**src/rtl/ldm_stm_sequencer_pkg.sv**
```systemverilog
// Shared definitions for the LDM/STM block-transfer sequencer.
// Holds the FSM encoding, register-file RW levels and the list popcount helper.
package ldm_stm_sequencer_pkg;

  typedef enum logic [1:0] {
    IDLE = 2'd0,
    XFER = 2'd1,
    WB   = 2'd2,
    DONE = 2'd3
  } seqState_t;

  localparam logic RW_READ    = 1'b1;
  localparam logic RW_WRITE   = 1'b0;
  localparam int   WORD_BYTES = 4;

  function automatic logic [4:0] popCount16(input logic [15:0] bits);
    logic [4:0] count;
    count = '0;
    for (int i = 0; i < 16; i++) count = count + {4'd0, bits[i]};
    return count;
  endfunction

endpackage

```
**src/rtl/ldm_stm_sequencer_priority_encoder.sv**
```systemverilog
// Lowest-set-bit encoder for a 16-bit register list.
// valid is low when no bit is set; index is then 0.
module priority_encoder_16 (
  input  logic [15:0] bits,
  output logic [3:0]  index,
  output logic        valid
);

  // Scan from the top so the lowest set bit is the last one to win.
  always_comb begin
    index = 4'd0;
    for (int i = 15; i >= 0; i--) begin
      if (bits[i]) index = 4'(i);
    end
  end

  assign valid = |bits;

endmodule

```
**src/rtl/ldm_stm_sequencer.sv**
```systemverilog
// ARM LDM/STM sequencer: walks the register list lowest-first, runs the memory
// handshake, drives the register-file ports and optionally writes back Rn.
module ldm_stm_sequencer
  import ldm_stm_sequencer_pkg::*;
#(
  parameter int DATA_W = 32,
  parameter int ADDR_W = 32
) (
  input  logic              CLK,
  input  logic              CLR,
  input  logic              start,
  input  logic              load,
  input  logic              up,
  input  logic              pre,
  input  logic              writeback,
  input  logic [3:0]        base_reg,
  input  logic [ADDR_W-1:0] base_addr,
  input  logic [15:0]       reg_list,
  input  logic              mem_ready,
  input  logic [DATA_W-1:0] mem_rdata,
  input  logic [DATA_W-1:0] rf_rdata,
  output logic              mem_req,
  output logic              mem_write,
  output logic [ADDR_W-1:0] mem_addr,
  output logic [DATA_W-1:0] mem_wdata,
  output logic [3:0]        rf_read_address,
  output logic [3:0]        rf_write_address,
  output logic [DATA_W-1:0] rf_wdata,
  output logic              rf_rw,
  output logic              busy,
  output logic              done
);

  localparam logic [ADDR_W-1:0] WordStep = ADDR_W'(WORD_BYTES);

  seqState_t         state;
  logic [15:0]       remaining;
  logic [15:0]       remainingRest;
  logic [ADDR_W-1:0] curAddr;
  logic [ADDR_W-1:0] wbValue;
  logic [ADDR_W-1:0] listBytes;
  logic [3:0]        baseRegQ;
  logic [3:0]        curIndex;
  logic              curValid;
  logic              loadQ;
  logic              doWb;
  logic              inXfer;
  logic              loadStrobe;

  priority_encoder_16 curEncoder (
    .bits  (remaining),
    .index (curIndex),
    .valid (curValid)
  );

  // Clearing the lowest bit leaves zero exactly when cur is the last register.
  assign remainingRest = remaining & (remaining - 16'd1);
  assign listBytes     = ADDR_W'(popCount16(reg_list)) * WordStep;

  always_ff @(posedge CLK or posedge CLR) begin
    if (CLR) begin
      state     <= IDLE;
      remaining <= '0;
      curAddr   <= '0;
      wbValue   <= '0;
      baseRegQ  <= '0;
      loadQ     <= 1'b0;
      doWb      <= 1'b0;
    end else begin
      case (state)
        IDLE: begin
          if (start) begin
            loadQ     <= load;
            baseRegQ  <= base_reg;
            remaining <= reg_list;
            // A loaded base register overrides the writeback value.
            doWb      <= writeback && !(load && reg_list[base_reg]);
            wbValue   <= up ? base_addr + listBytes : base_addr - listBytes;
            case ({pre, up})
              2'b01:   curAddr <= base_addr;
              2'b11:   curAddr <= base_addr + WordStep;
              2'b00:   curAddr <= base_addr - listBytes + WordStep;
              default: curAddr <= base_addr - listBytes;
            endcase
            state <= (reg_list == 16'd0) ? DONE : XFER;
          end
        end
        XFER: begin
          if (mem_ready) begin
            remaining <= remainingRest;
            curAddr   <= curAddr + WordStep;
            if (remainingRest == 16'd0) state <= doWb ? WB : DONE;
          end
        end
        WB:      state <= DONE;
        DONE:    state <= IDLE;
        default: state <= IDLE;
      endcase
    end
  end

  assign inXfer     = (state == XFER) && curValid;
  assign loadStrobe = inXfer && loadQ && mem_ready;

  assign mem_req         = inXfer;
  assign mem_write       = inXfer && !loadQ;
  assign mem_addr        = inXfer ? {curAddr[ADDR_W-1:2], 2'b00} : '0;
  assign mem_wdata       = rf_rdata;
  assign rf_read_address = inXfer ? curIndex : 4'd0;
  assign busy            = (state != IDLE);
  assign done            = (state == DONE);

  always_comb begin
    rf_rw            = RW_READ;
    rf_write_address = 4'd0;
    rf_wdata         = '0;
    if (inXfer) begin
      rf_write_address = curIndex;
      if (loadStrobe) begin
        rf_rw    = RW_WRITE;
        rf_wdata = mem_rdata;
      end
    end else if (state == WB) begin
      rf_rw            = RW_WRITE;
      rf_write_address = baseRegQ;
      rf_wdata         = wbValue;
    end
  end

endmodule
```
**config.mk**
```make
export PLATFORM = asap7
export DESIGN_NAME = ldm_stm_sequencer
export DESIGN_NICKNAME = d
export VERILOG_FILES = /design/src/rtl/ldm_stm_sequencer_pkg.sv /design/src/rtl/ldm_stm_sequencer_priority_encoder.sv /design/src/rtl/ldm_stm_sequencer.sv
export SDC_FILE = /design/constraint.sdc
export NUM_CORES = 1
export LEC_CHECK = 0
export BUFFER_PORTS_ARGS = -buffer_cell BUFx4_ASAP7_75t_R
export CELL_PAD_IN_SITES_DETAIL_PLACEMENT = 0
export CELL_PAD_IN_SITES_GLOBAL_PLACEMENT = 1
export CORE_MARGIN = 1
export CORE_UTILIZATION = 48
export CORNER = WC
export DETAILED_ROUTE_END_ITERATION = 8
export PLACE_DENSITY_LB_ADDON = 0.2
export SLEW_MARGIN = 5
export SYNTH_ARGS = -nofsm -noshare
export SYNTH_HDL_FRONTEND = slang
export SYNTH_SLANG_ARGS = --single-unit
```
**constraint.sdc**
```tcl
# times in ps, capacitances in fF
create_clock -name CLK -period 3750 [get_ports CLK]
set_input_delay 375 -clock CLK [delete_from_list [all_inputs] [get_ports CLK]]
set_output_delay 375 -clock CLK [all_outputs]
set_load 0.5 [all_outputs]
```
==> results of run 1 <==
-- stage by stage --
stage	util, %	cells
after CTS	53.63	1537
after floorplan	-	1391
final	53.63	1537
after global routing	53.63	1537
after detailed placement	53.00	1522
after global placement	53.00	1522
-- registers in the layout, summed over array words and instances (netlist names) --
name / flops
baseRegQ: 4
curAddr: 30
doWb: 1
loadQ: 1
remaining: 16
state: 2
wbValue: 32
-- per-layer routing --
metal	part of all wire, %	vias to the layer above
M7	0	-
M3	43	899
M5	2.8	6
M4	12	143
M2	43	7018
M6	0	0
M1	-	4627
-- power groups by stage --
stage	clock [µW]	sequential, µW	combinational, µW
detailed placement	0	48.6	143
finish	14.7	48.1	144
floorplan	0	45.2	117
global placement	0	48.4	143
CTS	14.8	47.9	144
global route	15.4	48.9	150
-- kinds of logic (layout without fill, tap and decap cells) --
kind of cell               Yosys count  count (layout)  synth area share (%)
and+or+nand+nor                    420             420                 25.48
AOI/OAI and AO/OA                  394             394                 29.24
buffers and inverters              290             306                 11.81
xor gates and xnor gates            94              94                 9.826
DFF                                 86              86                 21.25
adders and majority gates           19              19                 2.338
other                                2              88               0.05702
-- final timing paths --
kind	cells after the start	startpoint	to
setup / recovery	31	reg_list[7]	wbValue[31]
hold / removal	1	wbValue[3]	wbValue[3]
setup reg to reg	11	curAddr[2]	curAddr[31]
hold reg to reg	1	wbValue[3]	wbValue[3]
max in group asynchronous	3	CLR	curAddr[20]
min in group asynchronous	2	CLR	wbValue[20]
-- critical path, delay by kind of cell --
kind | cells | cell delay [ps]
buffers and inverters | 8 | 240
XOR/XNOR | 2 | 130
AND/OR/NAND/NOR | 10 | 583
AO/OA/AOI/OAI | 3 | 123
adder cells (fa/ha/maj) | 8 | 685
-- area by class of cell --
class / instances / area share [%]
Multi-Input combinational cell: 927 / 61.20
Sequential cell: 86 / 19.44
Timing Repair Buffer: 176 / 10.57
Inverter: 115 / 3.060
Tie cell: 88 / 2.295
Tap cell: 130 / 2.260
Clock buffer: 14 / 1.139
Clock inverter: 1 / 0.04346
-- synthesized netlist by cell type, types with 9 or more instances --
master	instances
AO221x1	27
OA211x2	32
INVx1	112
OR2x2	35
OR4x1	40
AOI21x1	20
XOR2x2	21
AOI22x1	9
NOR2x1	82
BUFx2	165
XNOR2x2	73
AO32x1	42
OR3x1	65
NAND2x1	60
OAI21x1	37
AND2x2	36
AO21x1	132
AOI211x1	11
AND3x1	48
OAI22x1	10
AND4x1	25
DFFASRHQNx1	86
FAx1	15
OA21x2	55
==> results by group, run 1 <==
Power and ir drop
  – Share of power burned in registers: 23.3%
  – Max VDD drop: 0.4672 mV
  – Cell internal pwr: 118.0 µW
  – Net Sw Frac: 41.98%
  – Leak: 1.738 µW
  – Total power: 206.3 µW
  – Combinational Power Share: 69.6%
  – P_sw: 86.61 µW
  – Power share of the clock group: 7.1%
  – P per Cell Area: 1230 nW/µm²

Status
  – Run status: complete, no violations

Worst setup path
  – Critical Path AT: 2140 ps
  – Critical path type: in2reg
  – Most frequent CP cell: FAx1
  – Critical Path Slowest Stage Cell: FAx1
  – Worst Path Required: 3817 ps
  – Critical Path End Type: register
  – Worst R2R Setup Slack: 2844 ps
  – Crit Path Max Fanout: 6
  – Crit-path max cell delay: 158 ps
  – CP startpoint kind: input port

CTS
  – Clock transition at path regs: 38 ps
  – Max clock buf depth: 2
  – Post_cts resized: 0
  – CTS tree: done
  – CTS Hold Bufs: 0
  – Total CTS buffers: 9
  – Post-CTS Setup Inserts: 0
  – Worst-Skew Late Latency: 96 ps
  – Clock root cell: BUFx4
  – H-tree levels: 3
  – Clk sinks: 86

Timing
  – Shortest period the worst path allows: 2073 ps
  – Worst-Margin Slew: 283.5 ps
  – # setup viols final: 0
  – PnR worst setup slack: 1677 ps
  – Clock Skews: 7.300 ps
  – Hold slack: 85.89 ps
  – Relative slew slack: 11.39%
  – Setup TNS: 0 ps
  – Final Hold Vio Count: 0
  – Final Max Tran Viols: 0
  – RSZ-0062 raised after global routing: no
  – Achievable Freq: 482.4 MHz
  – Tcrit/Tclk final: 55.27%

Routing
  – Antenna viol nets, final: 0
  – Vias: 12693
  – Vias per cell: 8.258
  – M4 wire len: 482 µm
  – M3 WL: 1698 µm
  – DRT Wirelength: 3989 µm
  – Drt drc: 0
  – Wl on M2: 1697 µm
  – Routed len/inst: 2.595 µm
  – Starting DRC count in detailed routing: 311
  – Drt pass-1 iters: 4

Synth
  – Area leader, netlist: DFFASRHQNx1
  – Syn_area_per_cell: 0.1176 µm²
  – Ys flop type: DFFASRHQNx1
  – Number of synthesized register bits: 86
  – Synth Cell Area: 153.4 µm²
  – Mapped Cells: 1305
  – Synth warn: 1
  – Sequential area share after synthesis: 21.25%
  – Synth cell types: 42
  – Asr flop ratio synth: 100.0%
  – Area contributors post-synth: DFFASRHQNx1, BUFx2, XNOR2x2, AO21x1, NOR2x1
  – Post-synth top area share: 21.25%

Floorplan
  – Starting Density: 49.06%
  – Rows: 65
  – CORE AREA: 312.7 µm²
  – Die ar.: 395.1 µm²
  – Die Ht: 19.88 µm
  – IO Count: 233
  – Die X-Extent: 19.88 µm

Place
  – Area after DPL: 165.7 µm²
  – DP Worst Slack: 1578 ps
  – Gpl congestion: 0.5991
  – Input/output buffers: 166
  – DP HPWL: 3085 µm

Global route
  – Vias in the first global route: 10705
  – Grt peak-use layer: M2
  – First-pass GRT wire length: 5929 µm
  – M4 Resource Use GR: 2.773%
  – M3 Track Usage GR: 20.73%
  – Routing usage on M2: 32.63%
  – Pin count of the biggest net entering global routing: 67
  – Gr usage total: 11.91%
  – Congestion Overflow GR: 0

Cells and area
  – Ant. Diodes: 0
  – Register Area: 32.60 µm²
  – # fillers: 1779
  – Multi-input logic area: 102.6 µm²
  – Commonest non-fill, non-tap cells in the layout: BUFx4, AO21x1, INVx1
  – Cell area after layout: 167.7 µm²
  – Most common cell after layout, fill and taps aside: BUFx4
  – Share of layout cells above drive strength 1: 33.33%
  – Synth-to-layout area growth: 9.322%
  – Nets: 1542

Min path
  – HP Class: reg2reg

Run
  – Max Cap Viol: 0
(Power assumes the default switching activity.)
==> run 2, diff against run 1 <==
ABC_AREA = 1   (was not set)
CORE_UTILIZATION = 40   (was 48)
clock period = 1775 ps   (was 3750 ps; I/O delays follow)
==> run 2 against run 1 <==
- clock skew up 0.83 ps
- utilization shrank 8.5 points
- power up 92%
- routed wire length is 9.0% higher
- final area grew 4.8%
- register-to-register slack got worse by 1900 ps
- sequential share of layout area fell by 0.89 points
- setup slack lost 1600 ps
- combinational power up 86%
==> results by group, run 2 <==
Cells and area
  – Largest register FFs: 32 (unchanged)
  – # fillers: 2219 (was 1779)
  – Most common cell after layout, fill and taps aside: INVx1 (was BUFx4)
  – Nets: 1702 (was 1542)
  – Most flops, register: wbValue (unchanged)
  – Ant. Diodes: 0 (unchanged)
  – Commonest non-fill, non-tap cells in the layout: INVx1, BUFx4, NOR2x1 (was BUFx4, AO21x1, INVx1)
  – Synth-to-layout area growth: 11.92% (was 9.322%)
  – Final core utilization: 45.11% (was 53.63%)
  – Share of layout cells above drive strength 1: 28.32% (was 33.33%)
  – Biggest regs: wbValue x32, curAddr x30, remaining x16 (unchanged)

Timing
  – Shortest period the worst path allows: 1649 ps
  – Setup TNS: 0 ps (unchanged)
  – Worst-Margin Slew: 281.4 ps (was 283.5 ps)
  – RSZ-0062 raised after global routing: no (unchanged)
  – Relative slew slack: 12.06% (was 11.39%)
  – # setup viols final: 0 (unchanged)
  – Clock Skews: 8.128 ps (was 7.300 ps)
  – Achievable Freq: 606.3 MHz
  – Final Hold Vio Count: 0 (unchanged)
  – Final Max Tran Viols: 0 (unchanged)
  – Tcrit/Tclk final: 92.92%

Global route
  – First-pass GRT wire length: 6491 µm (was 5929 µm)
  – Gr usage total: 10.81% (was 11.91%)
  – Vias in the first global route: 11589 (was 10705)
  – Pin count of the biggest net entering global routing: 58 (was 67)
  – Congestion Overflow GR: 0 (unchanged)

Place
  – Input/output buffers: 166 (unchanged)
  – Gpl congestion: 0.5967 (was 0.5991)
  – DP HPWL: 3444 µm (was 3085 µm)

Synth
  – Sequential area share after synthesis: 20.76% (was 21.25%)
  – Asr flop ratio synth: 100.0% (unchanged)
  – Area leader, netlist: DFFASRHQNx1 (unchanged)
  – Count leader, synth: INVx1 (was BUFx2)
  – Ys flop type: DFFASRHQNx1 (unchanged)
  – Mapped Cells: 1417 (was 1305)
  – Commonest cells in the synthesized netlist: INVx1, NOR2x1, AO21x1 (was BUFx2, AO21x1, INVx1)
  – Number of synthesized register bits: 86 (unchanged)
  – Synth warn: 1 (unchanged)
  – Syn_area_per_cell: 0.1108 µm² (was 0.1176 µm²)
  – Synth cell types: 42 (unchanged)
  – Synth Cell Area: 157.0 µm² (was 153.4 µm²)
  – Area contributors post-synth: DFFASRHQNx1, NOR2x1, AO21x1, BUFx2, INVx1 (was DFFASRHQNx1, BUFx2, XNOR2x2, AO21x1, NOR2x1)
  – Post-synth top area share: 20.76% (was 21.25%)

CTS
  – Clock root cell: BUFx4 (unchanged)
  – Post-CTS Setup Inserts: 0 (unchanged)
  – Clk sinks: 86 (unchanged)
  – CTS tree: done (unchanged)
  – Max clock buf depth: 2 (unchanged)
  – Total CTS buffers: 9 (unchanged)
  – Worst-Skew Late Latency: 104 ps (was 96 ps)
  – CTS Hold Bufs: 0 (unchanged)
  – H-tree levels: 3 (unchanged)
  – Post_cts resized: 0 (unchanged)
  – Clock transition at path regs: 43 ps (was 38 ps)

Routing
  – M3 WL: 2222 µm (was 1698 µm)
  – Starting DRC count in detailed routing: 290 (was 311)
  – Drt pass-1 iters: 4 (unchanged)
  – Vias: 12866 (was 12693)
  – Highest metal used: M6
  – Wl on M2: 1640 µm (was 1697 µm)
  – Routed len/inst: 2.536 µm (was 2.595 µm)
  – Antenna viol nets, final: 0 (unchanged)
  – DRT Wirelength: 4347 µm (was 3989 µm)
  – Vias per cell: 7.506 (was 8.258)
  – Drt drc: 0 (unchanged)
  – M4 wire len: 311 µm (was 482 µm)

Power and ir drop
  – Max VDD drop: 0.7087 mV (was 0.4672 mV)
  – Combinational Power Share: 67.7% (was 69.6%)
  – Leak: 1.793 µW (was 1.738 µW)
  – Cell internal pwr: 219.2 µW (was 118.0 µW)
  – Net Sw Frac: 44.25% (was 41.98%)
  – P per Cell Area: 2255 nW/µm² (was 1230 nW/µm²)
  – Power share of the clock group: 7.5% (was 7.1%)
  – Share of power burned in registers: 24.8% (was 23.3%)
  – P_sw: 175.4 µW (was 86.61 µW)

Status
  – Run status: complete, no violations (unchanged)

Floorplan
  – Die Ht: 21.81 µm (was 19.88 µm)
  – CORE AREA: 389.5 µm² (was 312.7 µm²)
  – Die X-Extent: 21.81 µm (was 19.88 µm)
  – Rows: 73 (was 65)
  – IO Count: 233 (unchanged)
  – Starting Density: 40.31% (was 49.06%)
  – Die ar.: 475.8 µm² (was 395.1 µm²)

Worst setup path
  – Buf/Inv on CP: 8 (unchanged)
  – CP startpoint kind: input port (unchanged)
  – Most frequent CP cell: FAx1 (unchanged)
  – Cells on worst reg2reg path: 20 (was 11)
  – R2R Path Start: curAddr[2] (unchanged)
  – Worst R2R Setup Slack: 912 ps (was 2844 ps)
  – Critical Path End Type: register (unchanged)
  – Top delay family on crit path: adder cells (unchanged)
  – Worst Path Required: 1852 ps (was 3817 ps)
  – Crit-path max cell delay: 118 ps (was 158 ps)
  – Critical path type: in2reg (unchanged)
  – Critical Path Slowest Stage Cell: FAx1 (unchanged)
  – Reg-to-reg endpoint: curAddr[31] (unchanged)
  – Critical Path AT: 1727 ps (was 2140 ps)
  – Crit Path Max Fanout: 4 (was 6)

Min path
  – Hold Path Stages: 1 (unchanged)
  – Hold path start: wbValue[17] (was wbValue[3])
  – Hold endpoint: wbValue[17] (was wbValue[3])
  – HP Class: reg2reg (unchanged)

Run
  – Max Cap Viol: 0 (unchanged)
## run 2: cell types whose count changed in the layout (fill, tap and decap cells not counted), sizes merged, moves of 28 or more
cell	delta
XNOR2	-64
NOR2	+70
AND2	+42
NAND2	+45
AOI21	+34
OR2	-33
OAI21	+28
OR4	-36
XOR2	+33
OR3	-56
INV	+114
## run 2: worst max path at each step
stage / slack [ps] / cells past startpoint / end / startpoint
floorplan: 87 / 33 / wbValue[26] / reg_list[7]
global route: 63 / 34 / wbValue[26] / reg_list[7]
global placement: 28 / 33 / wbValue[31] / reg_list[7]
finish: 126 / 33 / wbValue[31] / reg_list[7]
detailed placement: 19 / 33 / wbValue[31] / reg_list[7]
CTS: 130 / 33 / wbValue[31] / reg_list[7]
## run 2: worst reg2reg max path, delay by kind of cell, from the launching register on
kind / cells / stage delay [ps]
xor+xnor: 1 / 45
flops: 1 / 123
compound gates: 2 / 56
simple gates: 17 / 612
## run 2: through the flow
step                instances  area (µm²)  hold slack (ps)  power [µW]  setup slack, ps
finish                   1714       175.7            81.02       396.4            125.6
global route             1714       175.7            82.79       414.7            63.12
CTS                      1714       175.7            81.94       399.0            130.4
detailed placement       1698       173.6            82.59       369.1            18.99
global placement         1698       173.6            81.86       367.8            27.90
floorplan                1503       160.8            79.04       311.3            86.62
## run 2: power groups by stage
stage | sequential (µW) | clock, µW | combinational [µW]
after floorplan | 96.2 | 0 | 215
after global placement | 99.4 | 0 | 268
after detailed placement | 99.8 | 0 | 269
after CTS | 98.3 | 30.4 | 270
after global routing | 100 | 31.6 | 283
final | 98.2 | 29.8 | 268
## run 2: cells by family (layout without fill, tap and decap cells)
group,Yosys count,count (layout),share of synthesized area [%]
AO/OA/AOI/OAI,439,439,30.82
XOR/XNOR,63,63,6.463
adder cells (fa/ha/maj),16,16,2.034
buffers and inverters,366,431,12.93
flip-flops,86,86,20.76
other,2,88,0.05572
AND/OR/NAND/NOR,445,445,26.94
## run 2: area by class of cell
| type | count | area [µm²] | area share (%) |
|---|---|---|---|
| inverter | 226 | 10.12 | 5.758 |
| multi-input combinational | 963 | 104.0 | 59.20 |
| clock buffer | 10 | 1.123 | 0.6388 |
| timing repair buffer | 189 | 18.72 | 10.65 |
| clock inverter | 6 | 1.035 | 0.5891 |
| sequential | 86 | 32.60 | 18.55 |
| tie | 88 | 3.849 | 2.190 |
| tap | 146 | 4.257 | 2.423 |
## run 2: metal layers
layer  global-route usage (%)  vias to the layer above
M1                          -                     4813
M2                      24.02                     7185
M3                      22.89                      655
M4                      2.584                      197
M5                      2.686                       16
M6                     0.2347                        0
M7                          0                        -
==> run 3, diff against run 2 <==
REMOVE_ABC_BUFFERS = 1   (was not set)
==> run 3 against run 2 <==
- cell count fell by 0.12%
- critical endpoint is now wbValue[26]
- sequential power barely moved
- largest power group unchanged
- routed wire length rose by 1.4%
==> results by group, run 3 (same netlist as run 2, synthesis figures left out) <==
Worst setup path
  – Setup crit end: wbValue[26] (was wbValue[31])
  – R2R Path Start: curAddr[3] (was curAddr[2])
  – Worst R2R Setup Slack: 909 ps (was 912 ps)
  – Cells on worst reg2reg path: 20 (unchanged)
  – Critical Path End Type: register (unchanged)
  – Worst Path Required: 1842 ps (was 1852 ps)
  – Most frequent CP cell: FAx1 (unchanged)
  – Crit-path max cell delay: 121 ps (was 118 ps)
  – Reg-to-reg endpoint: curAddr[31] (unchanged)
  – Critical path type: in2reg (unchanged)
  – Critical Path AT: 1739 ps (was 1727 ps)
  – CP startpoint: reg_list[7] (unchanged)
  – CP startpoint kind: input port (unchanged)
  – Critical Path Slowest Stage Cell: FAx1 (unchanged)
  – Crit Path Max Fanout: 4 (unchanged)

Cells and area
  – Commonest non-fill, non-tap cells in the layout: INVx1, BUFx4, NOR2x1 (unchanged)
  – Most common cell after layout, fill and taps aside: INVx1 (unchanged)
  – Most flops, register: wbValue (unchanged)
  – Largest register FFs: 32 (unchanged)
  – Share of layout cells above drive strength 1: 28.22% (was 28.32%)
  – Non-filler cells, final: 1712 (was 1714)
  – Nets: 1700 (was 1702)
  – Biggest regs: wbValue x32, curAddr x30, remaining x16 (unchanged)
  – # fillers: 2248 (was 2219)
  – Ant. Diodes: 0 (unchanged)
  – Synth-to-layout area growth: 11.62% (was 11.92%)

Routing
  – Starting DRC count in detailed routing: 217 (was 290)
  – M4 wire len: 360 µm (was 311 µm)
  – Drt drc: 0 (unchanged)
  – Routed len/inst: 2.574 µm (was 2.536 µm)
  – Vias: 12868 (was 12866)
  – M3 WL: 2169 µm (was 2222 µm)
  – Highest metal used: M6 (unchanged)
  – Drt pass-1 iters: 4 (unchanged)
  – Antenna viol nets, final: 0 (unchanged)
  – Wl on M2: 1678 µm (was 1640 µm)
  – Vias per cell: 7.516 (was 7.506)
  – DRT Wirelength: 4407 µm (was 4347 µm)

Timing
  – Worst-Margin Slew: 250.8 ps (was 281.4 ps)
  – Achievable Freq: 598.0 MHz (was 606.3 MHz)
  – Setup TNS: 0 ps (unchanged)
  – Final Hold Vio Count: 0 (unchanged)
  – Clock Skews: 9.388 ps (was 8.128 ps)
  – Shortest period the worst path allows: 1672 ps (was 1649 ps)
  – Tcrit/Tclk final: 94.21% (was 92.92%)
  – Relative slew slack: 21.64% (was 12.06%)
  – RSZ-0062 raised after global routing: no (unchanged)
  – Final Max Tran Viols: 0 (unchanged)
  – # setup viols final: 0 (unchanged)

CTS
  – Clock transition at path regs: 44 ps (was 43 ps)
  – H-tree levels: 3 (unchanged)
  – CTS tree: done (unchanged)
  – Total CTS buffers: 9 (unchanged)
  – Worst-Skew Late Latency: 107 ps (was 104 ps)
  – Max clock buf depth: 2 (unchanged)
  – CTS Hold Bufs: 0 (unchanged)
  – Post-CTS Setup Inserts: 0 (unchanged)
  – Clock root cell: BUFx4 (unchanged)
  – Clk sinks: 86 (unchanged)
  – Post_cts resized: 0 (unchanged)

Power and ir drop
  – P_sw: 173.3 µW (was 175.4 µW)
  – Cell internal pwr: 219.2 µW (about the same)
  – Share of power burned in registers: 24.8% (about the same)
  – Net Sw Frac: 43.95% (was 44.25%)
  – Leak: 1.795 µW (was 1.793 µW)
  – P per Cell Area: 2250 nW/µm² (was 2255 nW/µm²)
  – Power share of the clock group: 7.7% (was 7.5%)
  – Max VDD drop: 0.7474 mV (was 0.7087 mV)
  – Combinational Power Share: 67.5% (was 67.7%)

Place
  – DP HPWL: 3483 µm (was 3444 µm)
  – Input/output buffers: 166 (unchanged)
  – Placed cells: 1696 (was 1698)
  – Gpl congestion: 0.6018 (was 0.5967)

Global route
  – Vias in the first global route: 11901 (was 11589)
  – First-pass GRT wire length: 6641 µm (was 6491 µm)
  – Congestion Overflow GR: 0 (unchanged)
  – Gr usage total: 11.06% (was 10.81%)
  – Pin count of the biggest net entering global routing: 52 (was 58)

Status
  – Run status: complete, no violations (unchanged)

Floorplan
  – Rows: 73 (unchanged)
  – Die X-Extent: 21.81 µm (unchanged)
  – CORE AREA: 389.5 µm² (unchanged)
  – Die Ht: 21.81 µm (unchanged)
  – Starting Density: 40.31% (unchanged)
  – Die ar.: 475.8 µm² (unchanged)
  – IO Count: 233 (unchanged)

Run
  – Max Cap Viol: 0 (unchanged)

Min path
  – HP Class: reg2reg (unchanged)
  – Hold path start: wbValue[21] (was wbValue[17])
==> run 3: worst min-delay path by stage <==
stage	to	slack [ps]	cells after the start
6_report	wbValue[21]	82	1
5_1_grt	wbValue[18]	85	1
4_1_cts	wbValue[21]	82	1
3_5_place_dp	wbValue[21]	82	1
3_3_place_gp	wbValue[21]	82	1
2_1_floorplan	wbValue[17]	79	1
==> run 3: area by class of cell <==
cell class	count	area [µm²]	share of cell area, %
timing repair buffer	187	18.59	10.61
sequential	86	32.60	18.60
clock inverter	5	0.4957	0.2829
multi-input combinational	963	104.0	59.36
inverter	226	10.13	5.782
clock buffer	11	1.298	0.7404
tie	88	3.849	2.196
tap	146	4.257	2.429
==> run 3: per-layer routing <==
layer  vias up  global-route usage, %
M6           0                 0.9257
M2        7167                  24.84
M5          30                  2.660
M3         694                  22.67
M7           -                      0
M1        4810                      -
M4         167                  2.990
==> run 3: power groups by stage <==
| stage | combinational (µW) | sequential [µW] | clock, µW |
|---|---|---|---|
| 4_1_cts | 269 | 98.1 | 31.0 |
| 3_5_place_dp | 268 | 99.5 | 0 |
| 6_report | 266 | 97.9 | 30.2 |
| 2_1_floorplan | 205 | 97.9 | 0 |
| 3_3_place_gp | 267 | 99.4 | 0 |
| 5_1_grt | 282 | 99.9 | 32.5 |
==> run 3: per-stage QoR <==
stage / worst slack [ps] / area [µm²] / utilization (%) / total power [µW] / hold slack, ps
after floorplan: 69.51 / 150.5 / - / 302.6 / 79.04
after global placement: 15.98 / 173.5 / 44.53 / 366.2 / 81.86
after detailed placement: -0.8221 / 173.5 / 44.53 / 367.1 / 82.25
after CTS: 113.0 / 175.3 / 44.99 / 397.7 / 81.70
final: 102.8 / 175.3 / 44.99 / 394.3 / 81.96
after global routing: 38.21 / 175.3 / 44.99 / 414.2 / 85.30
==> run 3: worst max-delay path: cells and delay by family <==
family          cells  cell delay, ps
compound gates      2              59
fa+ha+maj           9             695
buf+inv             9             269
simple gates       14             535
